**config.mk**
```make
export PLATFORM = asap7
export DESIGN_NAME = f8_mem_arbiter
export DESIGN_NICKNAME = d
export VERILOG_FILES = /design/src/rtl/f8_mem_pkg.sv /design/src/rtl/f8_bank_map.sv /design/src/rtl/f8_mem_arbiter.sv
export SDC_FILE = /design/constraint.sdc
export NUM_CORES = 1
export LEC_CHECK = 0
export BUFFER_PORTS_ARGS = -buffer_cell BUFx4_ASAP7_75t_R
export CAP_MARGIN = 20
export CORE_AREA = 1 1 9.5 9.7
export CORNER = TC
export CTS_CLUSTER_DIAMETER = 20
export CTS_CLUSTER_SIZE = 12
export DETAILED_ROUTE_END_ITERATION = 6
export DIE_AREA = 0 0 10.5 10.7
export PLACE_DENSITY_LB_ADDON = 0.25
export SLEW_MARGIN = 0
export SYNTH_ARGS = -nofsm -noshare
export SYNTH_HDL_FRONTEND = slang
export SYNTH_SLANG_ARGS = --single-unit
export TNS_END_PERCENT = 100
```
**constraint.sdc**
```tcl
# times in ps, capacitances in fF
create_clock -name clk -period 880 [get_ports clk]
set_clock_uncertainty 15 [all_clocks]
set_input_delay 44 -clock clk [delete_from_list [all_inputs] [get_ports clk]]
set_output_delay 44 -clock clk [all_outputs]
set_load 0.5 [all_outputs]
```
**src/rtl/f8_mem_pkg.sv**
```systemverilog
// Shared types and widths for the f8 two-port memory arbiter.
package f8_mem_pkg;

    localparam int unsigned ADDR_W  = 16;
    localparam int unsigned BANK_AW = 15;
    localparam int unsigned DATA_W  = 16;
    localparam int unsigned BYTE_W  = 8;
    localparam int unsigned BE_W    = 2;
    localparam int unsigned CNT_W   = 4;

    typedef enum logic {
        PRI0   = 1'b0,
        FORCE1 = 1'b1
    } arb_state_t;

    typedef enum logic {
        PORT0 = 1'b0,
        PORT1 = 1'b1
    } port_id_t;

    // One port's request payload as seen by the bank mapper.
    typedef struct packed {
        logic [BE_W-1:0]   be;
        logic [ADDR_W-1:0] addr;
        logic [DATA_W-1:0] wdata;
    } mem_req_t;

endpackage

```
**src/rtl/f8_bank_map.sv**
```systemverilog
// Maps a 16-bit byte-addressed access onto the even/odd byte banks.
module f8_bank_map
    import f8_mem_pkg::*;
(
    input  logic [ADDR_W-1:0]  i_addr,
    input  logic [BE_W-1:0]    i_be,
    input  logic [DATA_W-1:0]  i_wdata,
    output logic [BANK_AW-1:0] o_addr_even,
    output logic [BANK_AW-1:0] o_addr_odd,
    output logic [BYTE_W-1:0]  o_wdata_even,
    output logic [BYTE_W-1:0]  o_wdata_odd,
    output logic               o_we_even,
    output logic               o_we_odd,
    output logic               o_swap
);

    logic [BANK_AW-1:0] w_word;

    assign w_word = i_addr[ADDR_W-1:1];
    assign o_swap = i_addr[0];

    // Odd address: low byte lands in the odd bank, high byte in the next even word (15-bit wrap).
    always_comb begin
        o_addr_odd   = w_word;
        o_addr_even  = w_word;
        o_wdata_even = i_wdata[BYTE_W-1:0];
        o_wdata_odd  = i_wdata[DATA_W-1:BYTE_W];
        o_we_even    = i_be[0];
        o_we_odd     = i_be[1];
        if (o_swap) begin
            o_addr_even  = w_word + BANK_AW'(1);
            o_wdata_odd  = i_wdata[BYTE_W-1:0];
            o_wdata_even = i_wdata[DATA_W-1:BYTE_W];
            o_we_odd     = i_be[0];
            o_we_even    = i_be[1];
        end
    end

endmodule

```
**src/rtl/f8_mem_arbiter.sv**
```systemverilog
// Two-port arbiter (CPU port 0 priority, starvation-protected port 1) onto the f8 dual-bank RAM.
module f8_mem_arbiter
    import f8_mem_pkg::*;
#(
    parameter int unsigned STARVE_LIMIT = 4
)
(
    input  logic               clk,
    input  logic               reset,
    input  logic               i_req0,
    input  logic               i_req1,
    input  logic [BE_W-1:0]    i_be0,
    input  logic [BE_W-1:0]    i_be1,
    input  logic [ADDR_W-1:0]  i_addr0,
    input  logic [ADDR_W-1:0]  i_addr1,
    input  logic [DATA_W-1:0]  i_wdata0,
    input  logic [DATA_W-1:0]  i_wdata1,
    output logic               o_gnt0,
    output logic               o_gnt1,
    output logic               o_rvalid0,
    output logic               o_rvalid1,
    output logic [DATA_W-1:0]  o_rdata0,
    output logic [DATA_W-1:0]  o_rdata1,
    output logic [BANK_AW-1:0] o_mem_addr_even,
    output logic [BANK_AW-1:0] o_mem_addr_odd,
    output logic [BYTE_W-1:0]  o_mem_wdata_even,
    output logic [BYTE_W-1:0]  o_mem_wdata_odd,
    output logic               o_mem_we_even,
    output logic               o_mem_we_odd,
    input  logic [BYTE_W-1:0]  i_mem_rdata_even,
    input  logic [BYTE_W-1:0]  i_mem_rdata_odd
);

    arb_state_t         r_state;
    arb_state_t         w_state_next;
    logic [CNT_W-1:0]   r_wait_cnt;
    logic [CNT_W-1:0]   w_wait_cnt_next;
    logic               w_gnt0;
    logic               w_gnt1;
    logic               w_any_gnt;
    mem_req_t           w_req0;
    mem_req_t           w_req1;
    mem_req_t           w_sel;
    logic               w_we_even;
    logic               w_we_odd;
    logic               w_swap;
    logic               r_rd_valid;
    port_id_t           r_rd_port;
    logic               r_rd_swap;
    logic [DATA_W-1:0]  w_rdata;

    // Arbitration state and starvation counter register.
    always_ff @(posedge clk) begin
        if (reset) begin
            r_state    <= PRI0;
            r_wait_cnt <= '0;
        end else begin
            r_state    <= w_state_next;
            r_wait_cnt <= w_wait_cnt_next;
        end
    end

    // Grant selection, starvation counting and next state; no grant while reset is high.
    always_comb begin
        w_state_next    = PRI0;
        w_wait_cnt_next = '0;
        w_gnt0          = 1'b0;
        w_gnt1          = 1'b0;
        if (!reset) begin
            unique case (r_state)
                PRI0: begin
                    if (i_req0) begin
                        w_gnt0 = 1'b1;
                    end else if (i_req1) begin
                        w_gnt1 = 1'b1;
                    end
                end
                FORCE1: begin
                    if (i_req1) begin
                        w_gnt1 = 1'b1;
                    end else if (i_req0) begin
                        w_gnt0 = 1'b1;
                    end
                end
                default: ;
            endcase
            // Port 1 waiting while port 0 is served counts toward the forced slot.
            if (i_req1 && !w_gnt1) begin
                w_wait_cnt_next = r_wait_cnt + CNT_W'(1);
            end
            if ((r_state == PRI0) && (w_wait_cnt_next >= CNT_W'(STARVE_LIMIT))) begin
                w_state_next = FORCE1;
            end
        end
    end

    assign o_gnt0    = w_gnt0;
    assign o_gnt1    = w_gnt1;
    assign w_any_gnt = w_gnt0 | w_gnt1;

    assign w_req0 = {i_be0, i_addr0, i_wdata0};
    assign w_req1 = {i_be1, i_addr1, i_wdata1};
    assign w_sel  = w_gnt1 ? w_req1 : w_req0;

    f8_bank_map u_bank_map (
        .i_addr       (w_sel.addr),
        .i_be         (w_sel.be),
        .i_wdata      (w_sel.wdata),
        .o_addr_even  (o_mem_addr_even),
        .o_addr_odd   (o_mem_addr_odd),
        .o_wdata_even (o_mem_wdata_even),
        .o_wdata_odd  (o_mem_wdata_odd),
        .o_we_even    (w_we_even),
        .o_we_odd     (w_we_odd),
        .o_swap       (w_swap)
    );

    assign o_mem_we_even = w_we_even & w_any_gnt;
    assign o_mem_we_odd  = w_we_odd & w_any_gnt;

    // Remember which port issued a read and its lane swap for next-cycle reassembly.
    always_ff @(posedge clk) begin
        if (reset) begin
            r_rd_valid <= 1'b0;
            r_rd_port  <= PORT0;
            r_rd_swap  <= 1'b0;
        end else begin
            r_rd_valid <= w_any_gnt && (w_sel.be == '0);
            if (w_any_gnt) begin
                r_rd_port <= w_gnt1 ? PORT1 : PORT0;
                r_rd_swap <= w_swap;
            end
        end
    end

    // Unswap the bank bytes into a little-endian halfword.
    assign w_rdata = r_rd_swap ? {i_mem_rdata_even, i_mem_rdata_odd}
                               : {i_mem_rdata_odd, i_mem_rdata_even};

    assign o_rdata0  = w_rdata;
    assign o_rdata1  = w_rdata;
    assign o_rvalid0 = r_rd_valid && (r_rd_port == PORT0) && !reset;
    assign o_rvalid1 = r_rd_valid && (r_rd_port == PORT1) && !reset;

endmodule
```
==> summary.txt, run 1 <==
Ratio of cells with drive above 1 in the final layout: 0.590
Multi-input logic area: 27.0 sq um
Cell taking the most area after synthesis: AO21x1
RSZ-0062 raised after global routing: no
Core Area: 70.5 sq um
DP Wirelength: 833 microns
Sequential share of the synthesized area: 0.0679
Via density: 6.68
Die area: 112 sq um
Worst hold start: i_be1[0]
Largest net degree at the start of global routing: 31
Top FF cell, synth: DFFHQNx1
DR WL M3: 459 microns
M2 Routed Length: 339 microns
Max incr delay on CP: 135 ps
Synth async-reset ratio: 0
Count of buffers from port buffering: 171
Vias: 3,481
Worst slew pin tran: 214 ps
Clk slew on worst S/H paths: 17 ps
Leak pwr: 45.4 nW
Synthesized area: 34.4 sq um
I/O pins: 172
Critical-path cell list: NAND2x2 -> AND4x1 -> NOR2x1 -> AO21x1 -> OA21x2 -> BUFx4
Slowest library cell on the worst path: NOR2x1
Synth-to-layout area growth: 46.3%
Final RePlAce weighted congestion: 0.554
Syn avg cell area: 0.104 sq um
Routed len/inst: 1.91 microns
Min cycle time layout: 588 ps
Filler instances: 412
Cells after synthesis: 329
Hold_buf cts: 0
Slew Viols, Final: 0
Largest family of logic cells by synthesized area: compound AO/OA/AOI/OAI gates
Type of destination of the critical path: output pin
Number of setup buffers added after CTS: 0
Worst Hold End: r_rd_valid
Die H: 10.7 microns
Vias in the first global route: 3,435
CTS sink cnt: 8
Fin area: 50.3 sq um
Synth top area share: 0.104
Synthesized flop and latch total: 8
Worst r2r path cells: 5
# resized after CTS: 0
Post-synthesis compound-gate area fraction: 0.426
Root Driver: BUFx2
Share of the clock period used by the worst path: 0.668
Top post-synthesis cells by area: AO21x1 10%, AND2x2 8.1%, BUFx2 7.6%
Post-synthesis adder-cell area fraction: 0
Syn nets: 417
# rows: 31
FF/Latch Area: 2.33 sq um
Arrival time worst endpoint: 529 ps
Simple-gate share of the synthesized area: 0.287
Initial Util: 0.487
Worst r2r src: r_state
Clock Latency Late Sink: 38 ps
GRT overflow: 0
Reg2reg setup slack: 391 ps
Worst vdd ir: 0.000453 V
Synth Warn #: 1
Fmax: 1700 MHz
Fin cells: 521
MaxCap Viol Count: 0
DRC: 0
Reg-to-reg endpoint: r_rd_swap
Worst slew margin: 0.333
Crit path max fanout: 26
Area after DPL: 50.1 sq um
Most used standard cell by instance count after synthesis: AO21x1
Endpoints failing hold: 0
PD cells: 1610 nW/um^2
CTS tree: built
Hold Path Class: input pin to register
ANT nets after route: 0
M4 wire length: 111 microns
Crit Path Class: register to output pin
Worst hold path depth: 3
Dpl cells: 518
H-tree depth: 1
Post-synth top cells: 41 x AO21x1, 36 x BUFx2, 32 x AND2x2
Die X: 10.5 microns
Diode count: 0
Final setup violation count: 0
CP startpoint kind: register
Layout Nets: 549
Max Root-Sink Buffers: 2
Setup TNS after final layout: 0 ps
Library cells used by synthesis: 37
Router iterations before antenna repair: 4
Final wirelength: 994 microns
WP data required: 821 ps
Tot GR Track Use: 0.106
Critical path startpoint: r_state
Xor and xnor area share after synthesis: 0.0734
CTS Buf Count: 3
Status: complete, no violations
First-pass GRT wire length: 1.57 mm
Initial DRC Count: 91
-- registers in the layout, indices dropped and copies added (netlist names) --
signal	cells
r_rd_valid	1
r_state	1
r_rd_swap	1
r_rd_port	1
r_wait_cnt	4
-- cells by family after synthesis --
family	after synthesis
AOI/OAI and AO/OA	126
xor gates and xnor gates	15
buffers and inverters	75
DFF	8
and+or+nand+nor	105
-- per-layer routing --
metal  vias to the layer above  share of wire  global-route usage
M3                         268           0.46               0.213
M1                        1382              -                   -
M5                           0          0.085              0.0474
M2                        1735           0.34               0.213
M4                          96           0.11              0.0429
M6                           0              0                   0
M7                           -              0                   0
-- report_power, final --
part           switching, mW  total [mW]  internal, mW
Clock                0.00365     0.00714       0.00349
Sequential          0.000627      0.0118        0.0112
Combinational         0.0229      0.0621        0.0392
Total                 0.0272      0.0811        0.0539
-- cells in the final DEF (no fill, tap or decap), drive strengths merged --
cell type / Yosys / layout
NAND3: 1 / 1
XNOR2: 13 / 13
NOR2: 10 / 10
OA21: 24 / 24
NAND2: 25 / 25
OR4: 16 / 16
AND2: 33 / 33
NOR3: 1 / 1
AOI22: 1 / 1
OR2: 3 / 3
AOI21: 21 / 21
AO22: 3 / 3
AO21: 41 / 41
BUF: 45 / 175
AND5: 1 / 1
XOR2: 2 / 2
OA211: 12 / 12
DFFHQN: 8 / 8
INV: 30 / 30
AND4: 7 / 7
OAI22: 1 / 1
OA31: 1 / 1
AO31: 10 / 10
OAI21: 10 / 10
OR5: 1 / 1
AO222: 2 / 2
AND3: 3 / 3
OR3: 4 / 4
-- worst max path at each step --
stage                     slack (ps)  cells after the start                   to
final                            292                      6   o_mem_wdata_odd[1]
after global routing             275                      6         o_mem_we_odd
after CTS                        299                      6         o_mem_we_odd
after detailed placement         333                      7         o_mem_we_odd
after global placement           342                      7         o_mem_we_odd
after floorplan                  544                      6  o_mem_addr_even[12]
-- worst max-delay path: cells and delay by family (launching register included) --
kind,cells,cell delay (ps)
flops,1,69
compound gates,2,72
buf+inv,1,25
simple gates,3,317
-- final cells by class --
type | instances | area share
inverter | 30 | 0.0273
sequential | 8 | 0.0464
clock buffer | 3 | 0.00435
tap | 62 | 0.0360
timing repair buffer | 172 | 0.349
multi-input combinational | 246 | 0.537
-- metrics by stage --
stage | total power, mW | setup slack, ps | hold slack (ps) | util
6_report | 0.0811 | 292 | 22.4 | 0.713
5_1_grt | 0.0845 | 275 | 20.6 | 0.713
4_1_cts | 0.0815 | 299 | 21.7 | 0.713
3_5_place_dp | 0.0745 | 333 | 54.5 | 0.710
3_3_place_gp | 0.0739 | 342 | 52.8 | 0.710
2_1_floorplan | 0.0455 | 544 | 40.2 | -
No activity file was read; power rests on OpenSTA's default activity.
==> run 2: changes to the inputs <==
- CORE_AREA: 1 1 9.5 9.7 -> 1 1 9.8 10
- DIE_AREA: 0 0 10.5 10.7 -> 0 0 10.8 11
- clock period: 880 -> 570 ps (I/O delays scaled with it)
==> run 2 against run 1 <==
Against the previous run: via count increased by 0.72%; register-to-register slack got worse by 210 ps; power increased by 54%; core utilization decreased by 6.4 points; largest cell class unchanged; highest routed layer unchanged.
==> summary.txt, run 2 (synthesis results as in run 1) <==
CTS tree: built
Final setup margin: 94.8 ps (-197 ps)
Reg2reg setup slack: 177 ps (-215 ps)
Vias in the first global route: 3,565 (+3.8%)
Multi-input logic area: 27.0 sq um (unchanged)
Fmax: 2100 MHz
Final RePlAce weighted congestion: 0.569 (+2.7%)
Area after DPL: 50.4 sq um (+0.58%)
RSZ-0062 raised after global routing: no
Slowest library cell on the worst path: NOR2x1
Crit Path Class: register to output pin
Initial Util: 0.441 (-0.0465)
Final wirelength: 969 microns (-2.5%)
Via density: 6.65 (-0.43%)
Final setup violation count: 0 (unchanged)
Routed len/inst: 1.84 microns (-3.6%)
# rows: 33 (+6.5%)
PD cells: 2470 nW/um^2 (+53%)
Crit path max fanout: 26 (unchanged)
Filler instances: 455 (+10%)
Initial DRC Count: 64 (-30%)
Core Area: 77.9 sq um (+11%)
Crit path buffers/inverters: 2 (+1)
DP Wirelength: 823 microns (-1.2%)
Top delay family on crit path: simple AND/OR/NAND/NOR gates
Leak pwr: 45.7 nW (+0.75%)
First-pass GRT wire length: 1.54 mm (-1.9%)
# resized after CTS: 0 (unchanged)
Worst slew pin tran: 181 ps (-33.0 ps)
Worst slew margin: 0.436 (+0.103)
Pre-CTS setup slack: 140 ps (-193 ps)
Share of the clock period used by the worst path: 0.834
Most frequent cells in the layout: 171 x BUFx4, 41 x AO21x1, 32 x AND2x2
Endpoints failing hold: 0 (unchanged)
Max incr delay on CP: 90 ps (-45 ps)
Synth-to-layout area growth: 47.2%
Top reg by flops: r_wait_cnt
Count of buffers from port buffering: 171 (unchanged)
MaxCap Viol Count: 0 (unchanged)
Arrival time worst endpoint: 432 ps (-97 ps)
ANT nets after route: 0 (unchanged)
Die H: 11 microns (+2.8%)
Overall Power: 0.125 mW (+54%)
Setup TNS after final layout: 0 ps (unchanged)
Number of setup buffers added after CTS: 0 (unchanged)
DRC: 0 (unchanged)
Final core occ: 0.649 (-0.0643)
H-tree depth: 1 (unchanged)
Hold_buf cts: 0 (unchanged)
Largest net degree at the start of global routing: 27 (-13%)
Min cycle time layout: 475 ps
Worst vdd ir: 0.000751 V (+66%)
Status: complete, no violations
Largest register FFs: 4 (unchanged)
Clk slew on worst S/H paths: 16 ps (about the same)
Clock Latency Late Sink: 38 ps (about the same)
Hold Path Class: input pin to register
CP startpoint kind: register
Vias: 3,506 (+0.72%)
Root Driver: BUFx2
CTS sink cnt: 8 (unchanged)
Router iterations before antenna repair: 4 (unchanged)
Die area: 119 sq um (+5.7%)
Type of destination of the critical path: output pin
Ratio of cells with drive above 1 in the final layout: 0.592 (+0.00178)
Diode count: 0 (unchanged)
CTS Buf Count: 3 (unchanged)
Layout Nets: 551 (+0.36%)
Tot GR Track Use: 0.0973 (-0.00852)
Die X: 10.8 microns (+2.9%)
Commonest non-fill, non-tap cell in the layout: BUFx4
Critical-path cell list: NAND2x2 -> AND4x1 -> BUFx3 -> NOR2x1 -> AO21x1 -> OA21x2 -> BUFx4
Fin area: 50.6 sq um (+0.58%)
Slew Viols, Final: 0 (unchanged)
GRT overflow: 0 (unchanged)
WP data required: 527 ps (-294 ps)
FF/Latch Area: 2.33 sq um (unchanged)
I/O pins: 172 (unchanged)
Max Root-Sink Buffers: 2 (unchanged)
run 2: changes by cell type in the layout (fill, tap and decap cells not counted):
| cell | delta |
|---|---|
| BUFx3 | +2 |
run 2: per-stage QoR:
step | cells | hold slack (ps)
floorplan | 329 | 24.7
global placement | 524 | 48.9
detailed placement | 524 | 49.8
CTS | 527 | 6.69
global route | 527 | 6.94
finish | 527 | 7.21
run 2: area by class of cell:
cell class	instances	area share
Inverter	30	0.0271
Tap cell	66	0.0381
Timing Repair Buffer	174	0.350
Clock buffer	3	0.00432
Sequential cell	8	0.0461
Multi-Input combinational cell	246	0.534
run 2: report_power, final:
part | total [mW] | leakage [nW] | internal (mW) | switching, mW
Combinational | 0.0959 | 43.8 | 0.0605 | 0.0353
Clock | 0.0110 | 0.205 | 0.00538 | 0.00558
Sequential | 0.0183 | 1.77 | 0.0173 | 0.000975
Total | 0.125 | 45.7 | 0.0832 | 0.0418
run 2: per-layer routing:
layer	global-route usage	routed length, microns
M7	0	0
M6	0	0
M5	0.0409	72
M4	0.0441	132
M3	0.192	442
M2	0.198	321
run 2: worst min-delay path, stage by stage:
cell and delay, ps:
BUFx4 20, AOI21x1 9, AND3x1 15
run 2: path summary, 6_finish.rpt:
path	start	to	cells past startpoint
hold reg to reg	r_wait_cnt[2]	r_wait_cnt[2]	2
setup reg to reg	r_state	r_rd_swap	6
setup / recovery	r_state	o_mem_wdata_odd[1]	7
hold / removal	i_be1[0]	r_rd_valid	3
==> run 3: changes to the inputs <==
- CORE_AREA: 1 1 9.8 10 -> 1 1 10.3 10.5
- DIE_AREA: 0 0 10.8 11 -> 0 0 11.3 11.5
- clock period: 570 -> 413 ps (I/O delays scaled with it)
==> run 3 against run 2 <==
Against the previous run: worst hold slack worse by 3.4 ps; worst setup slack worse by 77 ps; power is 39% higher; cell count is 0.95% higher; count of clock-buffer cells in the layout stayed put; first-iteration DRC count is 45% lower; register-to-register slack worse by 66 ps; via count is 0.31% lower; largest cell class unchanged; critical path type unchanged; sequential power is 38% higher; die area is 9.4% higher.
==> summary.txt, run 3 (synthesis results as in run 1) <==
ANT nets after route: 0 (unchanged)
Slew Viols, Final: 0 (unchanged)
MaxCap Viol Count: 0 (unchanged)
Leak pwr: 46.3 nW (+1.2%)
Crit path max fanout: 25 (-3.8%)
Critical path startpoint: r_state
Internal power component: 0.116 mW (+39%)
Final core occ: 0.601 (-0.0476)
Vias: 3,495 (-0.31%)
# rows: 34 (+3.0%)
Max Root-Sink Buffers: 2 (unchanged)
Worst hold start: i_be0[1]
Core Area: 84.8 sq um (+8.8%)
Clock Latency Late Sink: 38 ps (about the same)
DRC: 0 (unchanged)
Router iterations before antenna repair: 2 (-2)
Ratio of cells with drive above 1 in the final layout: 0.599 (+0.00695)
Reg2reg setup slack: 110 ps (-66 ps)
Layout Nets: 554 (+0.54%)
Final setup violation count: 0 (unchanged)
Largest register FFs: 4 (unchanged)
Pre-CTS setup slack: 51.1 ps (-88.9 ps)
CTS Buf Count: 3 (unchanged)
Diode count: 0 (unchanged)
I/O pins: 172 (unchanged)
Number of setup buffers added after CTS: 0 (unchanged)
Clk slew on worst S/H paths: 16 ps (about the same)
Final RePlAce weighted congestion: 0.525 (-7.7%)
Top reg by flops: r_wait_cnt
Die H: 11.5 microns (+4.5%)
Min cycle time layout: 395 ps
Top delay family on crit path: simple AND/OR/NAND/NOR gates
Critical-path cell list: NAND2x2 -> AND4x1 -> BUFx3 -> OR2x2 -> NAND2x1 -> OA211x2 -> BUFx4
GRT overflow: 0 (unchanged)
Vias in the first global route: 3,396 (-4.7%)
Worst slew pin tran: 119 ps (-61.1 ps)
Via density: 6.57 (-1.3%)
Largest net degree at the start of global routing: 27 (unchanged)
Worst r2r src: r_state
Net Sw Frac: 0.335 (+0.000354)
Slowest library cell on the worst path: DFFHQNx1
Flop pwr share: 0.145 (about the same)
Final wirelength: 987 microns (+1.9%)
Crit Path Class: register to output pin
Endpoints failing hold: 0 (unchanged)
Final setup margin: 18.2 ps (-76.5 ps)
Arrival time worst endpoint: 359 ps (-73 ps)
WP data required: 377 ps (-149 ps)
Worst slew margin: 0.627 (+0.191)
First-pass GRT wire length: 1.55 mm (+0.59%)
Worst vdd ir: 0.00117 V (+55%)
CTS sink cnt: 8 (unchanged)
Die X: 11.3 microns (+4.6%)
Die area: 130 sq um (+9.4%)
PD cells: 3410 nW/um^2 (+38%)
Count of buffers from port buffering: 171 (unchanged)
Root Driver: BUFx2
Logic pwr share: 0.768 (+0.002)
RSZ-0062 raised after global routing: no
Synth-to-layout area growth: 48.3%
Overall Power: 0.174 mW (+39%)
Fmax: 2530 MHz
CTS tree: built
Status: complete, no violations
Share of the clock period used by the worst path: 0.956
Commonest non-fill, non-tap cell in the layout: BUFx4
Hold Path Class: input pin to register
Routed len/inst: 1.86 microns (+0.90%)
P_sw: 0.0581 mW (+39%)
Tot GR Track Use: 0.0898 (-0.00756)
DP Wirelength: 836 microns (+1.6%)
H-tree depth: 1 (unchanged)
Clock network power share: 0.087 (about the same)
Initial DRC Count: 35 (-45%)
Crit path buffers/inverters: 2 (unchanged)
Max incr delay on CP: 68 ps (-22 ps)
Setup TNS after final layout: 0 ps (unchanged)
Most frequent cells in the layout: 171 x BUFx4, 41 x AO21x1, 32 x AND2x2
Initial Util: 0.405 (-0.0355)
Type of destination of the critical path: output pin
CP startpoint kind: register
==> run 3: cell types whose count changed in the layout (fill, tap and decap cells not counted) <==
cell	before	now
BUFx2	3	4
INVx2	1	2
INVx1	28	27
AO22x1	3	2
BUFx3	3	4
BUFx6f	0	1
AO22x2	0	1
==> run 3: area by class of cell <==
class / count / area [sq um]
fillers: 516 / 33.8
multi-input cells: 246 / 27.0
repair buffers: 177 / 18.0
flip-flops and latches: 8 / 2.33
well taps: 68 / 1.98
inverters: 30 / 1.39
clock buffers: 3 / 0.219
==> run 3: what timing repair did <==
item,CTS,global route
resized for setup,0,2
hold buffers,1,0
endpoints found under the hold margin,1,0
endpoints found under the setup margin,0,11
==> run 3: path summary, 6_finish.rpt <==
check / endpoint / cells after the start
min reg2reg: r_wait_cnt[2] / 2
max: o_mem_we_even / 7
max reg2reg: r_rd_swap / 6
min: r_rd_valid / 3
==> run 3: through the flow <==
stage | hold WS [ps] | cell area, sq um | cells
after CTS | 3.77 | 50.9 | 532
after detailed placement | 42.0 | 50.7 | 528
final | 3.81 | 51.0 | 532
after global placement | 41.7 | 50.7 | 528
after floorplan | 16.9 | 34.4 | 329
after global routing | 3.95 | 51.0 | 532
==> run 3: worst min-delay path, stage by stage <==
cell and delay (ps):
BUFx4 20, AOI21x1 13, AND3x1 17
==> run 3: power groups by stage <==
stage	Sequential, mW	Clock [mW]	Combinational [mW]
6_report	0.0252	0.0151	0.133
4_1_cts	0.0253	0.0152	0.134
3_3_place_gp	0.0260	0	0.133
5_1_grt	0.0254	0.0163	0.139
2_1_floorplan	0.0253	0	0.0717
3_5_place_dp	0.0260	0	0.134
==> run 3: per-layer routing <==
metal,GRT usage,vias up,wire (microns)
M7,0,-,0
M6,0,2,0
M5,0.0424,2,88
M4,0.0414,92,134
M3,0.175,244,436
M2,0.182,1764,327
M1,-,1391,-
